### src/rtl/keypad_scanner_pkg.sv
// keypad_pkg: shared types and constants for the 4x4 keypad scanner.
// The optional autorepeat feature (KEYPAD_AUTOREPEAT_EN) uses the repeat constants below.
package keypad_pkg;

    localparam int ROWS = 4;
    localparam int COLS = 4;

    // Scans from acceptance to the first repeat, then scans between repeats.
    localparam int AUTOREPEAT_DELAY  = 32;
    localparam int AUTOREPEAT_PERIOD = 8;

    typedef enum logic [1:0] {
        IDLE,
        CONFIRM,
        ACCEPT,
        HELD
    } keypad_state_t;

    typedef enum logic [1:0] {
        SCAN_NONE,
        SCAN_SINGLE,
        SCAN_MULTI
    } scan_class_t;

endpackage

### src/rtl/keypad_scanner_synchroniser.sv
// keypad_synchroniser: generic two-flop synchroniser with asynchronous active-low
// reset and a configurable reset value, for any slow asynchronous input bus.
module keypad_synchroniser #(
    parameter int               WIDTH     = 1,
    parameter logic [WIDTH-1:0] RESET_VAL = '0
) (
    input  logic             clock_i,
    input  logic             reset_n_i,
    input  logic [WIDTH-1:0] data_i,
    output logic [WIDTH-1:0] data_o
);

    logic [WIDTH-1:0] meta_q;
    logic [WIDTH-1:0] sync_q;

    // Two back-to-back flops give metastability time to resolve.
    always_ff @(posedge clock_i or negedge reset_n_i) begin
        if (!reset_n_i) begin
            meta_q <= RESET_VAL;
            sync_q <= RESET_VAL;
        end else begin
            meta_q <= data_i;
            sync_q <= meta_q;
        end
    end

    assign data_o = sync_q;

endmodule

### src/rtl/keypad_scanner.sv
// keypad_scanner: strobes the rows of a 4x4 matrix keypad, debounces whole scans
// and reports one key code per press with a single-cycle key_valid pulse.
// Define KEYPAD_AUTOREPEAT_EN to re-pulse key_valid while one key stays held.
module keypad_scanner
    import keypad_pkg::*;
#(
    parameter int SCAN_DIV_BITS  = 16,
    parameter int DEBOUNCE_SCANS = 4
) (
    input  logic            clock,
    input  logic            reset_n,
    output logic [ROWS-1:0] row_n,
    input  logic [COLS-1:0] col_n,
    output logic [3:0]      key_code,
    output logic            key_valid,
    output logic            key_held
);

    localparam logic [3:0] DEB_CNT = 4'(DEBOUNCE_SCANS);

    logic [SCAN_DIV_BITS-1:0] div_q;
    logic [1:0]               row_q;
    logic [ROWS-1:0]          row_n_q;
    logic [COLS-1:0]          col_sync;
    logic                     terminal;
    logic                     scan_done;

    // Accumulated result of the scan in progress: key count (2 means two or more).
    logic [1:0]  acc_cnt_q,  acc_cnt_d;
    logic [3:0]  acc_code_q, acc_code_d;
    scan_class_t scan_class;

    keypad_state_t state_q;
    logic [3:0]    cand_q;
    logic [3:0]    cnt_q;
    logic [3:0]    rel_q;
    logic [3:0]    key_code_q;
    logic          key_valid_q;
    logic          key_held_q;
`ifdef KEYPAD_AUTOREPEAT_EN
    logic [5:0]    rpt_q;
`endif

    keypad_synchroniser #(
        .WIDTH     (COLS),
        .RESET_VAL (4'b1111)
    ) u_col_sync (
        .clock_i   (clock),
        .reset_n_i (reset_n),
        .data_i    (col_n),
        .data_o    (col_sync)
    );

    // Columns are read on the last cycle of each row, after the strobe has settled.
    assign terminal  = &div_q;
    assign scan_done = terminal && (row_q == 2'd3);

    // Free-running divider; the row advances as the divider wraps.
    always_ff @(posedge clock or negedge reset_n) begin
        if (!reset_n) begin
            div_q   <= '0;
            row_q   <= 2'd0;
            row_n_q <= 4'b1110;
        end else begin
            div_q <= div_q + SCAN_DIV_BITS'(1);
            if (terminal) begin
                row_q   <= row_q + 2'd1;
                row_n_q <= ~(4'b0001 << (row_q + 2'd1));
            end
        end
    end

    // Fold this row's pressed columns into the scan totals; row 0 starts a fresh scan.
    always_comb begin
        acc_cnt_d  = (row_q == 2'd0) ? 2'd0 : acc_cnt_q;
        acc_code_d = (row_q == 2'd0) ? 4'd0 : acc_code_q;
        for (int c = 0; c < COLS; c++) begin
            if (!col_sync[c]) begin
                if (acc_cnt_d == 2'd0) begin
                    acc_code_d = {row_q, c[1:0]};
                end
                if (acc_cnt_d != 2'd2) begin
                    acc_cnt_d = acc_cnt_d + 2'd1;
                end
            end
        end
    end

    // Classify the finished scan from the totals including the row 3 sample.
    always_comb begin
        scan_class = SCAN_NONE;
        if (acc_cnt_d == 2'd1) begin
            scan_class = SCAN_SINGLE;
        end else if (acc_cnt_d == 2'd2) begin
            scan_class = SCAN_MULTI;
        end
    end

    // Hold the scan totals at each row sample.
    always_ff @(posedge clock or negedge reset_n) begin
        if (!reset_n) begin
            acc_cnt_q  <= 2'd0;
            acc_code_q <= 4'd0;
        end else if (terminal) begin
            acc_cnt_q  <= acc_cnt_d;
            acc_code_q <= acc_code_d;
        end
    end

    // Debounce FSM stepped once per completed scan; ACCEPT lasts exactly one clock.
    always_ff @(posedge clock or negedge reset_n) begin
        if (!reset_n) begin
            state_q     <= IDLE;
            cand_q      <= 4'd0;
            cnt_q       <= 4'd0;
            rel_q       <= 4'd0;
            key_code_q  <= 4'd0;
            key_valid_q <= 1'b0;
            key_held_q  <= 1'b0;
`ifdef KEYPAD_AUTOREPEAT_EN
            rpt_q       <= 6'd0;
`endif
        end else begin
            key_valid_q <= 1'b0;
            case (state_q)
                IDLE: begin
                    if (scan_done && scan_class == SCAN_SINGLE) begin
                        cand_q  <= acc_code_d;
                        cnt_q   <= 4'd1;
                        state_q <= (DEB_CNT == 4'd1) ? ACCEPT : CONFIRM;
                    end
                end
                CONFIRM: begin
                    if (scan_done) begin
                        if (scan_class != SCAN_SINGLE) begin
                            state_q <= IDLE;
                        end else if (acc_code_d == cand_q) begin
                            if (cnt_q != 4'hF) begin
                                cnt_q <= cnt_q + 4'd1;
                            end
                            if (cnt_q + 4'd1 == DEB_CNT) begin
                                state_q <= ACCEPT;
                            end
                        end else begin
                            cand_q <= acc_code_d;
                            cnt_q  <= 4'd1;
                        end
                    end
                end
                ACCEPT: begin
                    key_code_q  <= cand_q;
                    key_valid_q <= 1'b1;
                    key_held_q  <= 1'b1;
                    rel_q       <= 4'd0;
`ifdef KEYPAD_AUTOREPEAT_EN
                    rpt_q       <= 6'd0;
`endif
                    state_q     <= HELD;
                end
                HELD: begin
                    if (scan_done) begin
                        if (scan_class == SCAN_NONE) begin
                            if (rel_q != 4'hF) begin
                                rel_q <= rel_q + 4'd1;
                            end
                            if (rel_q + 4'd1 == DEB_CNT) begin
                                key_held_q <= 1'b0;
                                state_q    <= IDLE;
                            end
                        end else begin
                            rel_q <= 4'd0;
                        end
`ifdef KEYPAD_AUTOREPEAT_EN
                        // Reloading DELAY-PERIOD makes later repeats come every PERIOD scans.
                        if (scan_class == SCAN_SINGLE && acc_code_d == key_code_q) begin
                            if (rpt_q + 6'd1 == 6'(AUTOREPEAT_DELAY)) begin
                                key_valid_q <= 1'b1;
                                rpt_q       <= 6'(AUTOREPEAT_DELAY - AUTOREPEAT_PERIOD);
                            end else begin
                                rpt_q <= rpt_q + 6'd1;
                            end
                        end else begin
                            rpt_q <= 6'd0;
                        end
`endif
                    end
                end
                default: state_q <= IDLE;
            endcase
        end
    end

    assign row_n     = row_n_q;
    assign key_code  = key_code_q;
    assign key_valid = key_valid_q;
    assign key_held  = key_held_q;

endmodule

### config.mk
export PLATFORM = ihp-sg13g2
export DESIGN_NAME = keypad_scanner
export DESIGN_NICKNAME = d
export VERILOG_FILES = /design/src/rtl/keypad_scanner_pkg.sv /design/src/rtl/keypad_scanner_synchroniser.sv /design/src/rtl/keypad_scanner.sv
export SDC_FILE = /design/constraint.sdc
export NUM_CORES = 1
export LEC_CHECK = 0
export BUFFER_PORTS_ARGS = -buffer_cell sg13g2_buf_2
export CAP_MARGIN = 20
export CELL_PAD_IN_SITES_DETAIL_PLACEMENT = 0
export CELL_PAD_IN_SITES_GLOBAL_PLACEMENT = 1
export CORE_UTILIZATION = 50
export CTS_BUF_LIST = sg13g2_buf_4
export CTS_CLUSTER_DIAMETER = 200
export DETAILED_ROUTE_END_ITERATION = 16
export GPL_ROUTABILITY_DRIVEN = 0
export PLACE_DENSITY_LB_ADDON = 0.1
export SLEW_MARGIN = 20
export SYNTH_ARGS = -nofsm -noshare
export SYNTH_HDL_FRONTEND = slang
export SYNTH_SLANG_ARGS = --single-unit
export TNS_END_PERCENT = 1
### constraint.sdc
create_clock -name clock -period 5.4 [get_ports clock]
set_input_delay 0 -clock clock [delete_from_list [all_inputs] [get_ports clock]]
set_output_delay 0 -clock clock [all_outputs]
set_load 0.02 [all_outputs]
; Yosys cells after proc, flatten, opt, wreduce, memory -nomap -nowiden
; Cells that the tools add are included.
[totals]
word_cells = 118
regBits = 56
output_inout_bits = 10
in_bits = 6
[classes]
bitwise_logic = 1
muxes = 49
shift = 1
addsub = 8
n_eq_ne = 28
reduce_logical = 17
[ops]
columns = operator, count
row1 = 4-bit two-way mux, 21
row2 = 2-bit two-way mux, 19
row3 = 4-bit case mux with 2 select lines, 3
row4 = "2-bit != test, second input constant", 11
row5 = "16-bit by 1-bit adder with 16-bit output, second input constant", 1
row6 = 16-bit AND reduction, 1
row7 = 2-bit zero test, 7
row8 = "3-bit != test, second input constant", 4
row9 = "2-bit by 1-bit adder with 2-bit output, second input constant", 5
row10 = 5-bit AND reduction, 2
row11 = "4-bit by 1-bit adder with 4-bit output, second input constant", 2
row12 = "2-bit == test, second input constant", 4
row13 = "4-bit by 3-bit == test with 1-bit output, second input constant", 2
row14 = "4-bit != test, second input constant", 2
row15 = 2-bit case mux with 4 select lines, 1
row16 = 7-bit AND reduction, 1
row17 = "2-bit by 1-bit == test with 1-bit output, second input constant", 3
row18 = 4-bit == test, 1
row19 = 1-bit two-way mux, 4
row20 = 4-bit NOT, 1
row21 = 4-bit AND reduction, 1
row22 = 2-bit nonzero test, 2
row23 = "1-bit by 2-bit left shift with 4-bit output, first input constant", 1
row24 = 3-bit AND reduction, 1
row25 = 3 further kinds, 4

; Logic depth before layout (Yosys ltp)
; Gate-level depths: netlist (run 1).
[depth]
word_depth = 21
mapped_depth = 9
depth_no_buf = 8

; Hierarchy
; From an unflattened synthesis (run 1), not the netlist that was laid out.
[hier_totals]
hier_cells = 313
area_unflattened_um2 = 5388.5
[modules_own_cells]
columns = module, cells_each, instances, area_each_um2
row1 = keypad_scanner, 297, 1, 4938.6
row2 = keypad_synchroniser, 16, 1, 450.0

; Least setup slack after synthesis (run 1)
; OpenSTA, ideal clock, no wires.
[synth_path]
path_kind = register to register
startpoint = register div_q[0]
endpoint = register cand_q[3]
stages_incl_launch_ff = 8
setup_slack_ns = 3.672
arrival_ns = 1.606
required_ns = 5.278
path_buffers = 0
cell_sequence = dfrbpq_1 and4_2 nand4_1 nor3_2 nand3_1 or3_1 a21oi_2 mux2_1
[synth_between]
elab_chain_cells = 5
[synth_rtl]
columns = item, line
row1 = start: declaration, keypad_scanner.sv:21  ; logic [SCAN_DIV_BITS-1:0] div_q;
row2 = start signal: assignment, keypad_scanner.sv:65  ; div_q <= div_q + SCAN_DIV_BITS'(1);
row3 = 16-bit AND reduction *, keypad_scanner.sv:55  ; assign terminal = &div_q;
row4 = 1-bit logical AND *, keypad_scanner.sv:56  ; assign scan_done = terminal && (row_q == 2'd3);
row5 = 1-bit logical AND, keypad_scanner.sv:127  ; if (scan_done && scan_class == SCAN_SINGLE) begin
row6 = 2-bit != test (no line), n/a
row7 = 5-bit AND reduction (no line) *, n/a
row8 = end signal: assignment, keypad_scanner.sv:128  ; cand_q <= acc_code_d;
row9 = end signal: assignment, keypad_scanner.sv:145  ; cand_q <= acc_code_d;
row10 = end: declaration, keypad_scanner.sv:34  ; logic [3:0] cand_q;
; Every way passes the cells marked *; elsewhere a longest branch is shown, timed or not.
; A chain may end at the register's enable or synchronous reset.

; Worst setup path after layout (run 1)
[layout_path]
startpoint = register div_q[0]
endpoint = register key_held_q, in the netlist key_held
[layout_between]
elab_chain_cells = 4
[layout_rtl]
columns = item, line
row1 = 16-bit AND reduction, keypad_scanner.sv:55
row2 = 1-bit logical AND, keypad_scanner.sv:56
row3 = 2-bit != test (no line), n/a
row4 = 4-bit AND reduction (no line), n/a
row5 = end signal: assignment, keypad_scanner.sv:119  ; key_held_q <= 1'b0;
row6 = end signal: assignment, keypad_scanner.sv:153  ; key_held_q <= 1'b1;
row7 = end signal: assignment, keypad_scanner.sv:167  ; key_held_q <= 1'b0;
row8 = end: declaration, keypad_scanner.sv:39  ; logic key_held_q;
; Every way passes these cells.

==> results by group, run 1 <==
STA
  • Worst Max-Slew Pin Slew: about 0.36 ns
  • Final Critical Period: around 2 ns
  • Setup_tns: 0 ns
  • Worst Skew: 0.00716 ns
  • # setup viols final: 0
  • Slew HR: 85.5%
  • RSZ-0062 raised after global routing: no
  • Fmax: approximately 490 MHz
  • Pins Over Slew Limit: 0
  • Pins over their fanout limit: 0
  • Final Hold Fails: 0
  • Period utilization: a little under two fifths

CTS
  • H-tree levels: 3
  • Clock Sink Count: 56
  • Post-CTS sizing: 0
  • Clock buffer depth: 2
  • Clock Tree Root: buf_4
  • CTS tree: built
  • Skew-Pair Late Insertion Delay: between 0.2 and 0.25 ns
  • TritonCTS buffer count: 9
  • Worst-path clk slew: roughly 0.050 ns

Synth
  • Post-Syn Area: approximately 5300 um2
  • Xor/xnor share of the synthesized area: ~5.5%
  • Synth Instances: 313
  • Mux cell area share after synthesis: approximately 2.7%
  • Largest family of logic cells by synthesized area: simple AND/OR/NAND/NOR gates
  • Top cells by area, synth: dfrbpq_1, a21oi_1, nand3_1
  • Post-synthesis simple-gate area fraction: around 22%
  • Synth top area share: ~52%
  • Synth Register Bits: 56
  • Avg Cell Area, Syn: around 17 um2
  • Yosys cell types: 33
  • Seq/Total Area, Yosys: about half
  • Compound-Gate Fraction of Synth Area: 13.1%
  • Post-Syn Nets: ~320
  • Ys Warns: 1
  • Synth area leader: dfrbpq_1

GRT
  • First-pass GRT wire length: 13900 um
  • Initial antenna violation count: 0
  • Largest net degree at the start of global routing: 9
  • All-Layer GR Usage: 6.25%
  • Remaining global-route overflow: 0
  • Vias in the first global route: ~2400

Detailed routing
  • Top Metal Used: Metal4
  • DR WL Metal3: between 3000 and 4000 um
  • Final wirelength: about 8200 um
  • DR vias/cell: roughly 6.5
  • DRC viols: 0
  • Metal4 routed WL: about 260 um
  • First-pass DRT Iterations: 4
  • Initial DRC Count: between 100 and 150
  • ANT nets after route: 0
  • Vias post-DR: 2275
  • Routed length on Metal2: ~4100 um
  • DR WL/cell: 23.5 um

Die
  • TAP cells: 0
  • Die Area: ~19000 um2
  • Core Area: approximately 10000 um2
  • Initial Util: between 50% and 60%
  • I/O pins: 16
  • DIE WIDTH: around 140 um
  • Site row count: 26
  • Die H: approximately 140 um

Critical path
  • Crit path DAT: approximately 2.2 ns
  • Reg2reg start: div_q[0]$_DFF_PN0_
  • Worst Path Max Fanout: 7
  • Crit Path Class: reg2reg
  • Critical path startpoint: div_q[0]$_DFF_PN0_
  • CP required: 5.52 ns
  • CP Capture Type: register
  • Startpoint Class: register

Power
  • Peak supply drop: 999 uV
  • Pwr/cell area: approximately 130 nW/um2
  • Leakage: about 300 nW
  • Pwr Total: between 0.7 and 0.8 mW

Final layout
  • Share of cells above drive strength 1: roughly a tenth
  • Fin util: between 50 and 60%
  • Fin nets: around 360
  • Finished Layout Cells: between 300 and 400
  • Layout fillers: between 500 and 600
  • Area grow syn2layout: 6.97%
  • Commonest non-fill, non-tap cell in the layout: dfrbpq_1
  • Most frequent cells in the layout: dfrbpq_1, inv_1, a21oi_1, nand3_1
  • Antenna diode count: 0

Placement
  • HPWL after DPL: ~6100 um
  • # port buffers: 15
  • Placed Instances: 335

Run status
  • Status: finished clean

Flow run
  • Max_cap viols: 0

Worst hold path
  • Hold crit path type: reg2reg
  • Worst hold path startpoint: u_col_sync.meta_q[3]$_DFF_PN1_
Yosys cell counts, drive strengths merged:
master  number
xnor2       14
a21o         4
o21ai       23
nand3       24
nand2       23
nor2        18
a221oi       8
xor2         6
inv         28
nand2b      12
nor4         4
nand3b       1
a21oi       28
and2         4
mux2         8
nor3         8
dfrbpq      56
and4         2
nor2b        4
or2          9
a22oi        5
buf          8
nand4       11
or3          5
worst max-delay path, cell delays in order, from the launching register on:
cell,delay [ns]
dfrbpq_1,0.23
and4_2,0.23
nand4_1,0.28
nor3_2,0.26
nand4_1,0.39
nor2_1,0.16
nand3_1,0.17
o21ai_1,0.12
nand2_1,0.07
sequential cells by signal, indices dropped and copies added (netlist names):
name	flops
cand_q	4
state_q	2
acc_code_q	4
key_valid	1
rel_q	4
row_n	4
div_q	16
row_q	2
key_code	4
u_col_sync.meta_q	4
cnt_q	4
acc_cnt_q	2
key_held	1
u_col_sync.data_o	4
area by class of cell:
| type | instances | area [um2] | share of cell area (%) |
|---|---|---|---|
| Clock buffer | 9 | 131 | 2.31 |
| Inverter | 28 | 152 | 2.70 |
| Multi-Input combinational cell | 221 | 2300 | 40.7 |
| Sequential cell | 56 | 2740 | 48.5 |
| Timing Repair Buffer | 35 | 327 | 5.78 |
cell families after synthesis:
family	count (synthesis)
AO/OA/AOI/OAI	68
XOR/XNOR	20
buffers and inverters	36
flip-flops	56
multiplexers	8
AND/OR/NAND/NOR	125
metrics by stage:
step | cell area, um2 | setup slack (ns) | hold slack [ns]
after floorplan | 5280 | 3.67 | 0.0508
after global placement | 5440 | 3.43 | 0.108
after detailed placement | 5440 | 3.39 | 0.108
after CTS | 5650 | 3.37 | 0.195
after global routing | 5650 | 3.14 | 0.200
final | 5650 | 3.37 | 0.195
routing by layer:
metal | vias up | global-route usage, %
Metal3 | 42 | 10.3
Metal5 | - | 0
Metal1 | 1212 | -
Metal4 | 0 | 0.268
Metal2 | 1021 | 15.1
path summary, 6_finish.rpt:
kind	slack, ns	depth (start not counted)	endpoint
max in group asynchronous	4.35	5	key_code[1]$_DFFE_PN0P_
hold / removal	0.20	0	u_col_sync.data_o[3]$_DFF_PN1_
hold reg to reg	0.20	0	u_col_sync.data_o[3]$_DFF_PN1_
setup / recovery	3.37	8	key_held$_DFFE_PN0P_
min in group asynchronous	0.33	2	rel_q[3]$_DFFE_PN0P_
setup reg to reg	3.37	8	key_held$_DFFE_PN0P_
power by group:
part	total (mW)	switching, mW	internal (mW)
Sequential	0.558	0.00143	0.556
Combinational	0.0263	0.0153	0.0110
Clock	0.145	0.0833	0.0615
what timing repair did:
item | 4_1_cts | 5_1_grt
setup buffers | 0 | 0
hold buffers | 5 | 0
endpoints found under the hold margin | 6 | 0
No activity file was read; power rests on OpenSTA's default activity.
==> inputs of run 2 (changes only) <==
==> constraint.sdc (replaced) <==
create_clock -name clock -period 2.1 [get_ports clock]
set_input_delay 0 -clock clock [delete_from_list [all_inputs] [get_ports clock]]
set_output_delay 0 -clock clock [all_outputs]
set_load 0.02 [all_outputs]
==> results by group, run 2 (synthesis gave the netlist of run 1 again) <==
Run status
  • Status: finished clean

Die
  • Die Area: 19000 um2 (unchanged)
  • TAP cells: 0 (unchanged)
  • Site row count: 26 (unchanged)
  • DIE WIDTH: 138 um (unchanged)
  • Die H: 138 um (unchanged)
  • Initial Util: 52.6% (unchanged)
  • Core Area: 10000 um2 (unchanged)
  • I/O pins: 16 (unchanged)

STA
  • Worst Skew: 0.00699 ns (-0.000174 ns)
  • Pins over their fanout limit: 0 (unchanged)
  • RSZ-0062 raised after global routing: no
  • Hold WS: 0.193 ns (-0.00203 ns)
  • # setup viols final: 0 (unchanged)
  • Pins Over Slew Limit: 0 (unchanged)
  • Slew HR: 87.8% (+2.3 points)
  • Period utilization: 92.9% (+55 points)
  • Fmax: 513 MHz (+3.9%)
  • Worst Max-Slew Pin Slew: 0.305 ns (-0.0583 ns)
  • Final Critical Period: 1.95 ns (-0.0757 ns)
  • Final worst slack: 0.149 ns (-3.22 ns)
  • Final Hold Fails: 0 (unchanged)
  • Setup_tns: 0 ns (unchanged)

Detailed routing
  • ANT nets after route: 0 (unchanged)
  • First-pass DRT Iterations: 5 (+1)
  • Initial DRC Count: 206 (+57%)
  • Final wirelength: 8490 um (+3.5%)
  • DR vias/cell: 6.57 (+0.77%)
  • Vias post-DR: 2345 (+3.1%)
  • DR WL/cell: 23.8 um (+1.2%)
  • DRC viols: 0 (unchanged)

Worst hold path
  • Worst hold stages: 0 (unchanged)
  • Hold Crit Endpoint: u_col_sync.data_o[0]$_DFF_PN1_
  • Worst hold path startpoint: u_col_sync.meta_q[0]$_DFF_PN1_
  • Hold crit path type: reg2reg

GRT
  • Vias in the first global route: 2483 (+3.9%)
  • Largest net degree at the start of global routing: 9 (unchanged)
  • All-Layer GR Usage: 6.63% (+0.37 points)
  • Initial antenna violation count: 0 (unchanged)
  • First-pass GRT wire length: 14600 um (+5.2%)
  • Remaining global-route overflow: 0 (unchanged)

Final layout
  • Share of cells above drive strength 1: 10.4% (+0.049 points)
  • Largest register FFs: 16 (unchanged)
  • Antenna diode count: 0 (unchanged)
  • Area grow syn2layout: 8.10%
  • Most frequent cells in the layout: dfrbpq_1, inv_1, a21oi_1, nand3_1
  • Commonest non-fill, non-tap cell in the layout: dfrbpq_1
  • Fin nets: 365 (+2.2%)
  • Most flop-heavy register: div_q

Critical path
  • Reg2reg start: acc_cnt_q[0]$_DFFE_PN0P_
  • CP Capture Type: register
  • Flop2flop setup slack: 0.15 ns (-3.22 ns)
  • Startpoint Class: register
  • Reg2Reg Depth: 8 (unchanged)
  • CP required: 2.22 ns (-3.30 ns)
  • RR Endpoint: cand_q[3]$_DFFE_PN0P_
  • Worst Path Max Fanout: 6 (-1)
  • Crit Path Class: reg2reg
  • Crit path DAT: 2.07 ns (-0.08 ns)

CTS
  • H-tree levels: 3 (unchanged)
  • Clock Sink Count: 56 (unchanged)
  • Worst-path clk slew: 0.05 ns (about the same)
  • Clock Tree Root: buf_4
  • TritonCTS buffer count: 9 (unchanged)
  • Skew-Pair Late Insertion Delay: 0.24 ns (about the same)
  • Clock buffer depth: 2 (unchanged)
  • CTS tree: built

Power
  • Leakage: 292 nW (-0.75%)
  • Peak supply drop: 2280 uV (+130%)
  • Pwr Total: 1.88 mW (+160%)
  • Pwr/cell area: 329 nW/um2 (+150%)

Placement
  • # port buffers: 15 (unchanged)
  • HPWL after DPL: 6460 um (+6.0%)
  • Pre-CTS WS: 0.199 ns (-3.19 ns)

Flow run
  • Max_cap viols: 0 (unchanged)
## run 2: cell types whose count changed in the layout (fill, tap and decap cells not counted)
| cell | before | now |
|---|---|---|
| buf_2 | 15 | 16 |
| buf_1 | 15 | 22 |
## run 2: worst max-delay path by stage
stage / start / to / slack [ns] / cells after the start
floorplan: div_q[0]$_DFF_PN0_ / cand_q[3]$_DFFE_PN0P_ / 0.37 / 7
global placement: div_q[0]$_DFF_PN0_ / row_n[2]$_DFFE_PN1P_ / 0.27 / 8
detailed placement: acc_cnt_q[0]$_DFFE_PN0P_ / cand_q[3]$_DFFE_PN0P_ / 0.20 / 8
CTS: acc_cnt_q[0]$_DFFE_PN0P_ / cand_q[3]$_DFFE_PN0P_ / 0.18 / 8
global route: acc_cnt_q[0]$_DFFE_PN0P_ / cand_q[3]$_DFFE_PN0P_ / 0.02 / 8
finish: acc_cnt_q[0]$_DFFE_PN0P_ / cand_q[3]$_DFFE_PN0P_ / 0.15 / 8
## run 2: layout make-up
| cell class | instances | area, um2 |
|---|---|---|
| fillers | 562 | 4340 |
| flip-flops and latches | 56 | 2740 |
| multi-input cells | 221 | 2300 |
| repair buffers | 43 | 386 |
| inverters | 28 | 152 |
| clock buffers | 9 | 131 |
## run 2: report_power, final
group | total [mW] | switching (mW) | internal [mW]
Combinational | 0.0690 | 0.0398 | 0.0292
Clock | 0.375 | 0.216 | 0.158
Sequential | 1.43 | 0.00344 | 1.43
Total | 1.88 | 0.260 | 1.62
## run 2: stage by stage
stage	std cells	cell area (um2)	utilization [%]
2_1_floorplan	313	5280	-
3_3_place_gp	343	5500	54.7
3_5_place_dp	343	5500	54.7
4_1_cts	356	5700	56.7
5_1_grt	357	5710	56.8
6_report	357	5710	56.8
## run 2: timing repair
item / 4_1_cts / 5_1_grt
hold buffers: 4 / 1
setup buffers: 0 / 0
gates resized for setup: 0 / 0
hold endpoints to repair: 4 / 6
## run 2: worst max-delay path, cell delays in order, from the launching register on
cell and delay [ns]:
dfrbpq_1 0.24, o21ai_1 0.16, or2_1 0.19, a221oi_1 0.29, or3_2 0.17, nand3_1 0.24
or3_1 0.25, a21oi_2 0.11, mux2_1 0.18
## run 2: per-layer routing
metal   vias to the layer above  wire (um)  track usage [%]
Metal2                     1063       4450             16.7
Metal5                        -          0                0
Metal3                       52       3790             10.5
Metal1                     1230          -                -
Metal4                        0        243           0.0975
==> inputs of run 3 (changes only) <==
--- a/config.mk
+++ b/config.mk
@@ -7,9 +7,9 @@
 export LEC_CHECK = 0
 export BUFFER_PORTS_ARGS = -buffer_cell sg13g2_buf_2
 export CAP_MARGIN = 20
-export CELL_PAD_IN_SITES_DETAIL_PLACEMENT = 0
+export CELL_PAD_IN_SITES_DETAIL_PLACEMENT = 1
 export CELL_PAD_IN_SITES_GLOBAL_PLACEMENT = 1
-export CORE_UTILIZATION = 50
+export CORE_UTILIZATION = 45
 export CTS_BUF_LIST = sg13g2_buf_4
 export CTS_CLUSTER_DIAMETER = 200
 export DETAILED_ROUTE_END_ITERATION = 16
==> constraint.sdc (replaced) <==
create_clock -name clock -period 1.7 [get_ports clock]
set_input_delay 0 -clock clock [delete_from_list [all_inputs] [get_ports clock]]
set_output_delay 0 -clock clock [all_outputs]
set_load 0.02 [all_outputs]
==> results by group, run 3 (synthesis gave the netlist of run 1 again) <==
Power
  • Leakage: 322 nW (+10%)
  • Sequential share of power: 74.8% (-1.6 points)
  • Switching power: 0.349 mW (+34%)
  • Peak supply drop: 4720 uV (+110%)
  • Clock power share: 21.0% (+1.0 points)
  • Net Sw Frac: 14.7% (+0.88 points)
  • Internal power component: 2.02 mW (+25%)
  • Combinational power share: 4.2% (+0.5 points)
  • Pwr Total: 2.37 mW (+26%)
  • Pwr/cell area: 387 nW/um2 (+18%)

CTS
  • Clock Tree Root: buf_4
  • Skew-Pair Late Insertion Delay: 0.24 ns (about the same)
  • Clock buffer depth: 2 (unchanged)
  • Worst-path clk slew: 0.06 ns (about the same)
  • CTS tree: built
  • Clock Sink Count: 56 (unchanged)
  • TritonCTS buffer count: 9 (unchanged)
  • H-tree levels: 3 (unchanged)

Detailed routing
  • DR vias/cell: 6.06 (-7.8%)
  • Metal4 routed WL: 26 um (-89%)
  • DRC viols: 0 (unchanged)
  • First-pass DRT Iterations: 4 (-1)
  • Routed length on Metal2: 5560 um (+25%)
  • ANT nets after route: 0 (unchanged)
  • Final wirelength: 9790 um (+15%)
  • Vias post-DR: 2435 (+3.8%)
  • DR WL Metal3: 4200 um (+11%)
  • Initial DRC Count: 144 (-30%)
  • DR WL/cell: 24.4 um (+2.4%)
  • Top Metal Used: Metal4

Final layout
  • Most frequent cells in the layout: dfrbpq_1, buf_1, inv_1, buf_2, nand3_1
  • Antenna diode count: 0 (unchanged)
  • Largest register FFs: 16 (unchanged)
  • Commonest non-fill, non-tap cell in the layout: dfrbpq_1
  • Share of cells above drive strength 1: 15.4% (+5.1 points)
  • Finished Layout Cells: 402 (+13%)
  • Area grow syn2layout: 15.9%
  • Fin util: 53.6% (-3.3 points)
  • Fin nets: 404 (+11%)
  • Most flop-heavy register: div_q

GRT
  • Initial antenna violation count: 0 (unchanged)
  • First-pass GRT wire length: 16400 um (+12%)
  • Remaining global-route overflow: 0 (unchanged)
  • Largest net degree at the start of global routing: 9 (unchanged)
  • Vias in the first global route: 2624 (+5.7%)
  • All-Layer GR Usage: 6.96% (+0.33 points)

STA
  • Slew HR: 89.2% (+1.3 points)
  • Final Critical Period: 1.71 ns (-0.239 ns)
  • Final Hold Fails: 0 (unchanged)
  • Setup_tns: -0.0242 ns (-0.0242 ns)
  • Worst Max-Slew Pin Slew: 0.272 ns (-0.0331 ns)
  • Fmax: 584 MHz (+14%)
  • Period utilization: 101% (+7.8 points)
  • # setup viols final: 2 (+2)
  • Pins Over Slew Limit: 0 (unchanged)
  • Final worst slack: -0.0122 ns (-0.161 ns)
  • RSZ-0062 raised after global routing: yes
  • Pins over their fanout limit: 0 (unchanged)
  • Worst Skew: 0.0119 ns (+0.00489 ns)

Die
  • Site row count: 28 (+7.7%)
  • I/O pins: 16 (unchanged)
  • Die Area: 20600 um2 (+8.2%)
  • Die H: 143 um (+4.0%)
  • Core Area: 11400 um2 (+14%)
  • TAP cells: 0 (unchanged)
  • DIE WIDTH: 143 um (+4.0%)
  • Initial Util: 46.2% (-6.4 points)

Critical path
  • Startpoint Class: register
  • CP required: 1.82 ns (-0.40 ns)
  • Crit Path Class: reg2reg
  • CP Capture Type: register
  • Crit path DAT: 1.83 ns (-0.24 ns)
  • Worst Path Max Fanout: 5 (-1)

Placement
  • Pre-CTS WS: -0.0676 ns (-0.266 ns)
  • # port buffers: 15 (unchanged)
  • Placed Instances: 365 (+6.4%)
  • HPWL after DPL: 7520 um (+16%)

Run status
  • Failing checks: setup timing
  • Status: finished, violations left

Flow run
  • Max_cap viols: 0 (unchanged)

Worst hold path
  • Hold crit path type: reg2reg
[run 3: cell count changes in the layout (fill, tap and decap cells not counted), moves of 2 or more]
| cell | previous run | this run |
|---|---|---|
| inv_1 | 28 | 33 |
| dfrbpq_1 | 56 | 51 |
| a21oi_1 | 26 | 22 |
| a21oi_2 | 2 | 6 |
| buf_1 | 22 | 48 |
| buf_8 | 0 | 2 |
| dfrbpq_2 | 0 | 5 |
| buf_2 | 16 | 27 |
[run 3: metrics by stage]
stage | cell area [um2] | hold slack (ns)
final | 6120 | 0.194
after global routing | 6120 | 0.202
after global placement | 5680 | 0.108
after detailed placement | 5680 | 0.110
after floorplan | 5290 | 0.0508
after CTS | 5960 | 0.199
[run 3: path summary, 6_finish.rpt]
| check | slack [ns] | cells past startpoint | end | from |
|---|---|---|---|---|
| worst max-delay path | -0.01 | 11 | cand_q[3]$_DFFE_PN0P_ | row_q[1]$_DFFE_PN0P_ |
| worst min-delay path | 0.19 | 0 | u_col_sync.data_o[2]$_DFF_PN1_ | u_col_sync.meta_q[2]$_DFF_PN1_ |
| worst max register to register | -0.01 | 11 | cand_q[3]$_DFFE_PN0P_ | row_q[1]$_DFFE_PN0P_ |
| worst min register to register | 0.19 | 0 | u_col_sync.data_o[2]$_DFF_PN1_ | u_col_sync.meta_q[2]$_DFF_PN1_ |
| max in group asynchronous | 0.82 | 4 | u_col_sync.data_o[3]$_DFF_PN1_ | reset_n |
| min in group asynchronous | 0.35 | 2 | div_q[11]$_DFF_PN0_ | reset_n |
[run 3: cell type report]
class                   instances  area (um2)
flip-flops and latches         56        2750
clock inverters                 6        32.7
repair buffers                 82         722
clock buffers                   9         131
inverters                      28         154
fillers                       773        5310
multi-input cells             221        2330
[run 3: routing by layer]
metal	up-vias	global-route usage, %
Metal1	1314	-
Metal2	1115	18.1
Metal3	6	10.6
Metal4	0	0
Metal5	-	0
[run 3: power by group through the flow]
stage	Combinational [mW]	Sequential, mW	Clock, mW
floorplan	0.0427	1.80	0
finish	0.0994	1.77	0.498
global route	0.110	1.77	0.565
detailed placement	0.0848	1.80	0
CTS	0.0943	1.77	0.510
global placement	0.0844	1.80	0
[run 3: worst max-delay path: stages (launching register included)]
cell	delay, ns
dfrbpq_2	0.22
o21ai_1	0.14
or2_1	0.16
a221oi_1	0.10
buf_2	0.11
buf_2	0.08
o21ai_1	0.12
nand3_1	0.14
buf_2	0.11
or3_1	0.15
a21oi_2	0.10
mux2_1	0.17
[run 3: repair_timing]
action,4_1_cts,5_1_grt
setup buffers,2,15
hold buffers,5,0
pin swaps,4,12
gates cloned,0,0
endpoints found under the hold margin,7,0
resized for setup,6,12
endpoints found under the setup margin,8,14
